$ cat config.mk
export PLATFORM = ihp-sg13g2
export DESIGN_NAME = nn_result_reader
export DESIGN_NICKNAME = d
export VERILOG_FILES = /design/src/rtl/nn_pkg.sv /design/src/rtl/nn_result_reader.sv
export SDC_FILE = /design/constraint.sdc
export NUM_CORES = 1
export LEC_CHECK = 0
export BUFFER_PORTS_ARGS = -buffer_cell sg13g2_buf_2
export CAP_MARGIN = 10
export CELL_PAD_IN_SITES_DETAIL_PLACEMENT = 1
export CELL_PAD_IN_SITES_GLOBAL_PLACEMENT = 1
export CORE_MARGIN = 24
export CORE_UTILIZATION = 40
export CTS_CLUSTER_SIZE = 7
export DETAILED_ROUTE_END_ITERATION = 6
export GPL_ROUTABILITY_DRIVEN = 0
export PLACE_DENSITY_LB_ADDON = 0.1
export SLEW_MARGIN = 40
export SYNTH_ARGS = -nofsm -noshare
export SYNTH_HDL_FRONTEND = slang
export SYNTH_SLANG_ARGS = --single-unit
export TNS_END_PERCENT = 100
$ cat constraint.sdc
create_clock -name clock -period 2.8 [get_ports clock]
set_input_delay 0.14 -clock clock [delete_from_list [all_inputs] [get_ports clock]]
set_output_delay 0.14 -clock clock [all_outputs]
set_load 0.05 [all_outputs]
$ cat src/rtl/nn_pkg.sv
// rtl/nn_pkg.sv - shared types and helpers for the neural_network blocks
package nn_pkg;

  typedef enum logic [1:0] {
    ACT_NONE,
    ACT_RELU,
    ACT_SIGMOID,
    ACT_TANH
  } activation_type;

  typedef enum logic [1:0] {
    IDLE,
    SCAN,
    STREAM
  } reader_state_t;

  // Index width for an n-entry vector, never narrower than one bit.
  function automatic int index_width(input int n);
    return (n <= 2) ? 1 : $clog2(n);
  endfunction

endpackage

$ cat src/rtl/nn_result_reader.sv
// rtl/nn_result_reader.sv - captures a network result vector, finds its signed argmax, streams it out
module nn_result_reader
  import nn_pkg::*;
#(
  parameter int DATA_WIDTH = 32,
  parameter int NUM_OUTPUTS = 2,
  localparam int INDEX_WIDTH = index_width(NUM_OUTPUTS)
) (
  input  logic                         clock,
  input  logic                         reset,
  input  logic                         outputs_ready,
  input  logic signed [DATA_WIDTH-1:0] outputs [NUM_OUTPUTS],
  output logic signed [DATA_WIDTH-1:0] result_data,
  output logic [INDEX_WIDTH-1:0]       result_index,
  output logic                         result_valid,
  output logic                         result_last,
  input  logic                         result_ready,
  output logic [INDEX_WIDTH-1:0]       class_index,
  output logic                         class_valid,
  output logic                         busy,
  output logic                         overflow
);

  localparam logic [INDEX_WIDTH-1:0] LAST_INDEX = INDEX_WIDTH'(NUM_OUTPUTS - 1);

  reader_state_t state, state_next;

  logic signed [DATA_WIDTH-1:0] capture [NUM_OUTPUTS];
  logic signed [DATA_WIDTH-1:0] best;
  logic [INDEX_WIDTH-1:0]       idx;
  logic [INDEX_WIDTH-1:0]       best_index;

  logic last_element;
  logic in_stream;
  logic last_beat;
  logic accept;
  logic better;

  assign last_element = (idx == LAST_INDEX);
  assign in_stream    = (state == STREAM);
  assign last_beat    = in_stream && result_ready && last_element;
  // A new vector is taken from IDLE, or in the very cycle the final beat leaves.
  assign accept       = outputs_ready && ((state == IDLE) || last_beat);
  assign better       = capture[idx] > best;

  assign result_valid = in_stream;
  assign result_last  = in_stream && last_element;
  assign result_data  = in_stream ? capture[idx] : '0;
  assign result_index = in_stream ? idx : '0;
  assign busy         = (state != IDLE);

  always_ff @(posedge clock or posedge reset) begin
    if (reset) begin
      state <= IDLE;
    end else begin
      state <= state_next;
    end
  end

  always_comb begin
    state_next = state;
    case (state)
      IDLE:    if (outputs_ready) state_next = SCAN;
      SCAN:    if (last_element) state_next = STREAM;
      STREAM:  if (last_beat) state_next = outputs_ready ? SCAN : IDLE;
      default: state_next = IDLE;
    endcase
  end

  always_ff @(posedge clock or posedge reset) begin
    if (reset) begin
      for (int i = 0; i < NUM_OUTPUTS; i++) capture[i] <= '0;
      best        <= '0;
      best_index  <= '0;
      idx         <= '0;
      class_index <= '0;
      class_valid <= 1'b0;
      overflow    <= 1'b0;
    end else begin
      class_valid <= 1'b0;
      if (outputs_ready && !accept) overflow <= 1'b1;
      if (accept) begin
        capture    <= outputs;
        best       <= outputs[0];
        best_index <= '0;
        idx        <= '0;
      end else if (state == SCAN) begin
        if (better) begin
          best       <= capture[idx];
          best_index <= idx;
        end
        if (last_element) begin
          // The final compare resolves this cycle, so select its winner directly.
          class_index <= better ? idx : best_index;
          class_valid <= 1'b1;
          idx         <= '0;
        end else begin
          idx <= idx + 1'b1;
        end
      end else if (in_stream && result_ready && !last_element) begin
        idx <= idx + 1'b1;
      end
    end
  end

endmodule

==> run metrics, run 1 <==
antenna violations before repair 0; worst min path class input pin to register; n_diodes 0; compound-gate portion of the synthesized area 10.8%; worst-margin pin slew 0.326 ns; NumNets Final 805; largest net degree at the start of global routing 17; IO Port Bufs 106; IO Pins 107; most instantiated library cell after synthesis dfrbpq_1; syn avg cell area 18.5 µm²; DRC Markers 0; Final Max Slew Viols 0; synthesized area 10700 µm²; share of cells above drive strength 1 21.2%; vias 4655; Setup crit start kind register; vias in the first global route 5281; TNS Setup 0 ns; Layout Skew 0.00377 ns; Root Buffer buf_8; Setup Crit Path Kind register to register; mux cell area share after synthesis 16.1%; Max-Slew Margin vs Limit 87.0%; CTS tree built; gr usage total 7.32%; top-area cell type share of the netlist area 47.3%; P_leak 857 nW; GRT overflow 0; drt wl/cell 32.4 µm; Yosys reg bits 103; Cell Rows 42; max-fanout violation count 1; Critical Path RT 2.97 ns; Post-Syn Nets 645; clock latency on the worst-skew pair 0.30 ns; die area 44600 µm²; violated checks max-fanout violations; top post-synthesis cells by area dfrbpq_1 47%, mux2_1 13%, a221oi_1 5.6%; area leader, netlist dfrbpq_1; CTS resizes 0; Die X-Extent 211 µm; vias per cell 6.26; Mapped Cells 577; top cells by count, synth 103 x dfrbpq_1, 78 x nor2_1, 76 x mux2_1, 55 x inv_1, 41 x a221oi_1; H-tree Lvls 4; n_taps 0; Cell variety after synth 34; Worst Path Arrival 2.57 ns; Pwr Total 7.72 mW; DP Wirelength 19.6 mm; status finished with violations; Clock power frac 17.1%; Final Cycle Share 86.0%; Sw Pwr 2.46 mW; Max-cap violations 0; number of routed nets with antenna violations 0; pwr dens 623 nW/µm²; RSZ-0062 raised after global routing false; Sw Share 31.8%; warnings from Yosys 1; logic gate share of total power 39.8%; VDD IR-drop max 11.0 mV; Pint 5.26 mW; synth-to-layout area growth 16.2%; XOR/XNOR Fraction of Synth Area 3.40%; largest family of logic cells by synthesized area multiplexers; Max Root-Sink Buffers 2; simple-gate share of the synthesized area 13.9%; sequential share of power 43.1%; Worst-path clk slew 0.03 ns; final hold violations 0; die height 211 µm; CTS Buf Count 17; crit end category register; max frequency 415 MHz; detailed-route wire length 24.1 mm; Period minus WS final 2.41 ns; initial core utilization 41.2%; drt pass-1 iters 4; Setup-failing EPs final 0; DRT iter0 DRCs 179; CTS Sinks 103; sequential share of the synthesized area 47.3%; first-pass GRT wire length 37.2 mm; main flop type after synthesis dfrbpq_1; maximum fanout along the worst path 8; Core Area 25900 µm²
==> what timing repair did <==
| item | CTS | global route |
|---|---|---|
| setup buffers | 0 | 0 |
| hold buffers | 2 | 2 |
| hold endpoints to repair | 2 | 2 |
==> cells in the final DEF, fill, tap and decap left out <==
master and n:
a21o_1 6, a21oi_1 22, a21oi_2 2, a221oi_1 41, a22oi_1 11, and2_1 5
and3_1 1, and4_1 5, buf_1 55, buf_16 16, buf_2 114, buf_4 1
buf_8 2, dfrbpq_1 103, dlygate4sd3_1 4, inv_1 64, mux2_1 76, mux2_2 17
nand2_1 24, nand2b_1 5, nand3_1 7, nand3b_1 2, nand4_1 6, nor2_1 78
nor2_2 1, nor2b_1 21, nor3_1 4, nor3_2 2, nor4_2 3, o21ai_1 14
or2_1 4, or3_1 1, or4_1 2, xnor2_1 25
==> flip-flops by register name, indices dropped and copies added (netlist names) <==
name	cells
capture	64
best	32
class_valid	1
overflow	1
class_index	1
state	2
best_index	1
idx	1
==> area by class of cell <==
class,count,area (µm²)
clock inverters,9,49.0
flip-flops and latches,103,5050
inverters,55,299
fillers,1740,13500
clock buffers,17,749
repair buffers,175,1540
multi-input cells,385,4710
==> cells by family after synthesis <==
| logic type | after synthesis |
|---|---|
| AND/OR/NAND/NOR | 171 |
| flip-flops | 103 |
| AO/OA/AOI/OAI | 96 |
| multiplexers | 93 |
| buffers and inverters | 89 |
| XOR/XNOR | 25 |
==> routing by layer <==
metal   vias up  global-route usage (%)  wire [µm]
Metal5        -                       0          2
Metal4        2                   0.127        250
Metal3       39                    11.7      10700
Metal2     2184                    18.1      13200
Metal1     2430                       -          -
==> worst max-delay path: stages, from the launching register on <==
cell and delay [ns]:
dfrbpq_1 0.29, buf_8 0.14, buf_2 0.14, mux2_2 0.23, and2_1 0.10, nor4_2 0.20
and4_1 0.23, and4_1 0.20, nor2_2 0.06, a221oi_1 0.19, buf_1 0.18, buf_1 0.20
a221oi_1 0.11
==> final timing paths <==
| kind | from | to | slack (ns) | cells after the start |
|---|---|---|---|---|
| setup / recovery | idx$_DFFE_PP0P_ | best[29]$_DFFE_PP0P_ | 0.39 | 12 |
| hold / removal | outputs[5] | capture[5]$_DFFE_PP0P_ | 0.03 | 2 |
| setup reg to reg | idx$_DFFE_PP0P_ | best[29]$_DFFE_PP0P_ | 0.39 | 12 |
| hold reg to reg | overflow$_DFFE_PP0P_ | overflow$_DFFE_PP0P_ | 0.29 | 2 |
| max in group asynchronous | reset | overflow$_DFFE_PP0P_ | 1.82 | 5 |
| min in group asynchronous | reset | capture[63]$_DFFE_PP0P_ | 0.21 | 2 |
==> per-stage QoR <==
step	setup WS [ns]	hold slack, ns	util, %	std cells	cell area, µm²
5_1_grt	0.198	0.000544	47.8	744	12400
2_1_floorplan	0.680	0.259	-	577	10700
4_1_cts	0.375	0.00114	47.7	742	12400
3_5_place_dp	0.383	0.285	44.5	714	11500
3_3_place_gp	0.492	0.274	44.5	714	11500
6_report	0.391	0.0273	47.8	744	12400
==> power by group through the flow <==
stage	Clock [mW]	Combinational (mW)	Sequential (mW)
after floorplan	0	2.62	3.25
after global placement	0	3.03	3.33
after detailed placement	0	3.10	3.35
after CTS	1.34	3.11	3.33
after global routing	1.40	3.41	3.39
final	1.32	3.08	3.33
(Power assumes the default switching activity.)
==> run 2, diff against run 1 <==
--- a/config.mk
+++ b/config.mk
@@ -15,6 +15,7 @@
 export DETAILED_ROUTE_END_ITERATION = 6
 export GPL_ROUTABILITY_DRIVEN = 0
 export PLACE_DENSITY_LB_ADDON = 0.1
+export RECOVER_POWER = 100
 export SLEW_MARGIN = 40
 export SYNTH_ARGS = -nofsm -noshare
 export SYNTH_HDL_FRONTEND = slang
==> run 2 against run 1 <==
Compared with the run above: critical path depth unchanged; die area unchanged; hold slack about the same; via count decreased by 0.49%; clock power about the same; the run still ends with max-fanout violations unresolved; sequential share of layout area grew 0.29 points; maximum frequency down 3.4%; critical path type unchanged; flip-flop and latch count did not move; global-route usage is the same.
==> run metrics, run 2 (synthesized netlist as in run 1, its figures left out) <==
Metal4 WL post-DR 313 µm; Final Cycle Share 89.0%; Post CTS Setup Buffer Count 0; largest net degree at the start of global routing 17; maximum fanout along the worst path 8; first-pass GRT wire length 37.2 mm; initial core utilization 41.2%; vias per cell 6.23; Core Area 25900 µm²; most common cell after layout, fill and taps aside dfrbpq_1; IO Port Bufs 106; final hold violations 0; crit end category register; Final Max Slew Viols 0; commonest cells after routing, fill and taps aside 103 x dfrbpq_1, 98 x buf_1, 79 x nor2_1; pwr dens 624 nW/µm²; detailed-route wire length 24.0 mm; CTS Buf Count 17; biggest regs capture: 64 flops, best: 32 flops, state: 2 flops; number of routed nets with antenna violations 0; RSZ-0062 raised after global routing false; max-fanout violation count 1; TNS Setup 0 ns; Worst Hold Depth 2; antenna violations before repair 0; Cell Rows 42; Biggest register capture; Worst-path clk slew 0.03 ns; drt wl/cell 32.3 µm; VDD IR-drop max 10.8 mV; Layout Skew 0.00421 ns; Setup Crit Path Kind register to register; Die X-Extent 211 µm; Metal2 wire length 13.1 mm; Worst Path Arrival 2.66 ns; Non-Filler Instances 744; IO Pins 107; DRC Markers 0; Final Util 47.5%; hold slack 0.0272 ns; DRT iter0 DRCs 215; synth-to-layout area growth 15.4%; vias 4632; drt pass-1 iters 4; fillers 1757; violated checks max-fanout violations; die area 44600 µm²; CTS tree built; clock latency on the worst-skew pair 0.30 ns; vias in the first global route 5281; DR WL Metal3 10.6 mm; Setup-failing EPs final 0; GRT overflow 0; n_diodes 0; H-tree Lvls 4; status finished with violations; NumNets Final 805; reg2reg path depth 12; Critical Path RT 2.96 ns; P_leak 858 nW; n_taps 0; worst min path class input pin to register; Root Buffer buf_8; CTS Sinks 103; Max-cap violations 0; Setup crit start kind register; worst-margin pin slew 0.309 ns; DP Wirelength 19.6 mm; die height 211 µm; Period minus WS final 2.49 ns; max FFs per register 64; Max Root-Sink Buffers 2; Placed Cells 714; gr usage total 7.32%; max frequency 401 MHz; share of cells above drive strength 1 15.2%; Max-Slew Margin vs Limit 87.7%
## run 2: cell types whose count changed in the layout (fill, tap and decap cells not counted)
cell | previous run | this run
buf_1 | 55 | 98
buf_2 | 114 | 72
buf_4 | 1 | 0
mux2_1 | 76 | 77
mux2_2 | 17 | 16
nor2_1 | 78 | 79
nor2_2 | 1 | 0
## run 2: report_power, final
group / total, mW / switching, mW / internal (mW)
clock: 1.32 / 0.450 / 0.865
sequential: 3.33 / 0.328 / 3.00
combinational: 3.03 / 1.67 / 1.36
## run 2: layer usage
metal   GRT usage (%)  share of wire [%]  up-vias
Metal5              0                  0        -
Metal3           11.7                 44       35
Metal4          0.127                1.3        0
Metal1              -                  -     2431
Metal2           18.1                 54     2166
## run 2: through the flow
step / power, mW / instance area, µm² / setup WS, ns
2_1_floorplan: 5.86 / 10700 / 0.680
3_3_place_gp: 6.36 / 11500 / 0.492
3_5_place_dp: 6.45 / 11500 / 0.383
4_1_cts: 7.79 / 12400 / 0.375
5_1_grt: 8.17 / 12300 / 0.105
6_report: 7.67 / 12300 / 0.308
## run 2: cell type report
class	count	area, µm²	share of cell area, %
multi-input cells	385	4710	38.3
inverters	55	299	2.43
repair buffers	175	1450	11.8
clock inverters	9	49.0	0.398
clock buffers	17	749	6.09
flip-flops and latches	103	5050	41.0
## run 2: repair_timing
item,4_1_cts,5_1_grt
hold buffers,2,2
endpoints found under the hold margin,2,2
gates resized for setup,0,0
## run 2: worst max-delay path, cell delays in order (launching register included)
cell and delay (ns):
dfrbpq_1 0.28, buf_8 0.13, buf_1 0.19, mux2_1 0.25
and2_1 0.11, nor4_2 0.20, and4_1 0.23, and4_1 0.19
nor2_1 0.07, a221oi_1 0.20, buf_1 0.18, buf_1 0.20
a221oi_1 0.11
## run 2: final timing paths
| path | from | end | slack, ns |
|---|---|---|---|
| min in group asynchronous | reset | capture[63]$_DFFE_PP0P_ | 0.21 |
| max | idx$_DFFE_PP0P_ | best[26]$_DFFE_PP0P_ | 0.31 |
| min reg2reg | overflow$_DFFE_PP0P_ | overflow$_DFFE_PP0P_ | 0.28 |
| min | outputs[5] | capture[5]$_DFFE_PP0P_ | 0.03 |
| max reg2reg | idx$_DFFE_PP0P_ | best[26]$_DFFE_PP0P_ | 0.31 |
| max in group asynchronous | reset | overflow$_DFFE_PP0P_ | 1.75 |
==> run 3, diff against run 2 <==
--- a/config.mk
+++ b/config.mk
@@ -5,7 +5,6 @@
 export SDC_FILE = /design/constraint.sdc
 export NUM_CORES = 1
 export LEC_CHECK = 0
-export BUFFER_PORTS_ARGS = -buffer_cell sg13g2_buf_2
 export CAP_MARGIN = 10
 export CELL_PAD_IN_SITES_DETAIL_PLACEMENT = 1
 export CELL_PAD_IN_SITES_GLOBAL_PLACEMENT = 1
@@ -13,9 +12,12 @@
 export CORE_UTILIZATION = 40
 export CTS_CLUSTER_SIZE = 7
 export DETAILED_ROUTE_END_ITERATION = 6
+export DONT_BUFFER_PORTS = 1
 export GPL_ROUTABILITY_DRIVEN = 0
 export PLACE_DENSITY_LB_ADDON = 0.1
 export RECOVER_POWER = 100
+export REMOVE_ABC_BUFFERS = 1
+export SKIP_LAST_GASP = 1
 export SLEW_MARGIN = 40
 export SYNTH_ARGS = -nofsm -noshare
 export SYNTH_HDL_FRONTEND = slang
==> run 3 against run 2 <==
Compared with the run above: clock skew about the same; die area did not move; utilization up 0.38 points; sequential power barely moved; flip-flop and latch count stayed put; sequential share of layout area decreased by 0.32 points; clock-buffer cell count unchanged; first-iteration DRC count down 20%; hold slack worse by 0.0016 ns; critical path depth fell by 1; the run still ends with max-fanout violations unresolved; critical endpoint is now best[10]$_DFFE_PP0P_; clock power hardly changed.
==> run metrics, run 3 (synthesized netlist as in run 1, its figures left out) <==
share of cells above drive strength 1 6.60%; CP max stage cell dfrbpq_1; Layout Skew 0.00443 ns; n_taps 0; max frequency 412 MHz; status finished with violations; Max stage delay on crit path 0.29 ns; vias per cell 6.47; Max-Slew Margin vs Limit 80.3%; DP Wirelength 18.9 mm; worst min path class input pin to register; violated checks max-fanout violations; Pint 5.20 mW; CTS Buf Count 17; sequential share of power 43.7%; crit end category register; crit-path leading delay family simple AND/OR/NAND/NOR gates; final hold violations 0; VDD IR-drop max 10.8 mV; Root Buffer buf_8; Final Util 47.9%; GRT overflow 0; die area 44600 µm²; Placed Cells 605; Pwr Total 7.64 mW; Critical Path RT 2.96 ns; DRT iter0 DRCs 172; Core Area 25900 µm²; pwr dens 616 nW/µm²; P_leak 877 nW; RSZ-0062 raised after global routing false; Cell Rows 42; Max-cap violations 0; IO Port Bufs 0; max-fanout violation count 1; logic gate share of total power 39.1%; gr usage total 7.22%; die height 211 µm; Worst Path Arrival 2.59 ns; crit path cell chain buf_4 -> buf_2 -> mux2_2 -> xnor2_1 -> and4_1 -> and4_1 -> and4_1 -> nor2_2 -> a221oi_1 -> buf_1 -> a221oi_1; first-pass GRT wire length 36.6 mm; cell mode on critical path and4_1; synth-to-layout area growth 16.3%; dpl cell area 10500 µm²; Biggest register capture; detailed-route wire length 23.7 mm; drt wl/cell 34.0 µm; initial core utilization 41.2%; Max Root-Sink Buffers 2; vias 4512; Final Max Slew Viols 0; Hold Startpoint result_ready; Worst-path clk slew 0.03 ns; NumNets Final 758; Setup crit start kind register; vias in the first global route 5108; Non-Filler Instances 697; drt pass-1 iters 5; Die X-Extent 211 µm; CTS tree built; max FFs per register 64; commonest cells after routing, fill and taps aside 103 x dfrbpq_1, 78 x nor2_1, 76 x mux2_1; Setup Crit Path Kind register to register; Post CTS Setup Buffer Count 0; Final Cycle Share 86.7%; biggest regs capture: 64 flops, best: 32 flops, state: 2 flops; IO Pins 107; Sw Share 31.9%; most common cell after layout, fill and taps aside dfrbpq_1; worst r2r src idx$_DFFE_PP0P_; antenna violations before repair 0; Setup-failing EPs final 0; final instance area 12400 µm²; H-tree Lvls 4; largest net degree at the start of global routing 17; Sw Pwr 2.43 mW; CTS Sinks 103; crit path launch idx$_DFFE_PP0P_; Clock power frac 17.3%; hold slack 0.0256 ns; number of routed nets with antenna violations 0; DRC Markers 0; maximum fanout along the worst path 8; Period minus WS final 2.43 ns; worst path bufs/invs 3; worst-margin pin slew 0.493 ns; n_diodes 0; clock latency on the worst-skew pair 0.30 ns
==> run 3: cell count changes in the layout (fill, tap and decap cells not counted) <==
cell,before,now
buf_4,0,2
dlygate4sd3_1,4,66
buf_1,98,58
nor2_2,0,1
mux2_2,16,17
mux2_1,77,76
buf_2,72,2
nor2_1,79,78
buf_8,2,1
==> run 3: stage by stage <==
| stage | setup slack (ns) | TNS, ns |
|---|---|---|
| 2_1_floorplan | -3.34 | -244.29 |
| 3_3_place_gp | 0.401 | 0 |
| 6_report | 0.373 | 0 |
| 3_5_place_dp | 0.328 | 0 |
| 4_1_cts | 0.300 | 0 |
| 5_1_grt | 0.0900 | 0 |
==> run 3: path summary, 6_finish.rpt <==
kind	slack, ns	to	cells after the start
min reg2reg	0.32	capture[45]$_DFFE_PP0P_	1
min in group asynchronous	0.13	capture[32]$_DFFE_PP0P_	1
max reg2reg	0.37	best[10]$_DFFE_PP0P_	11
min	0.03	idx$_DFFE_PP0P_	3
max	0.37	best[10]$_DFFE_PP0P_	11
max in group asynchronous	1.86	best[25]$_DFFE_PP0P_	4
==> run 3: worst reg2reg max path, stage by stage (launching register included) <==
cell,delay [ns]
dfrbpq_1,0.29
buf_4,0.18
buf_2,0.14
mux2_2,0.22
xnor2_1,0.11
and4_1,0.20
and4_1,0.22
and4_1,0.22
nor2_2,0.06
a221oi_1,0.28
buf_1,0.25
a221oi_1,0.13
==> run 3: power groups by stage <==
stage / registers (mW) / clock network [mW] / logic, mW
after floorplan: 3.32 / 0 / 2.40
after global placement: 3.34 / 0 / 2.90
after detailed placement: 3.36 / 0 / 2.95
after CTS: 3.34 / 1.34 / 3.03
after global routing: 3.39 / 1.39 / 3.32
final: 3.33 / 1.32 / 2.98
==> run 3: area by class of cell <==
| class | instances | area [µm²] |
|---|---|---|
| Clock inverter | 9 | 49.0 |
| Multi-Input combinational cell | 385 | 4710 |
| Sequential cell | 103 | 5050 |
| Clock buffer | 17 | 749 |
| Timing Repair Buffer | 128 | 1550 |
| Inverter | 55 | 299 |
| Fill cell | 1674 | 13500 |
==> run 3: repair_timing <==
action,CTS,global route
hold buffers,66,0
hold endpoints to repair,98,0
gates resized for setup,0,0
endpoints found under the setup margin,0,0
==> run 3: per-layer routing <==
| metal | part of all wire, % | wire length [µm] | vias up | track usage [%] |
|---|---|---|---|---|
| Metal1 | - | - | 2333 | - |
| Metal2 | 51 | 12200 | 2125 | 17.3 |
| Metal3 | 47 | 11200 | 54 | 12.1 |
| Metal4 | 1.5 | 361 | 0 | 0 |
| Metal5 | 0 | 0 | - | 0 |
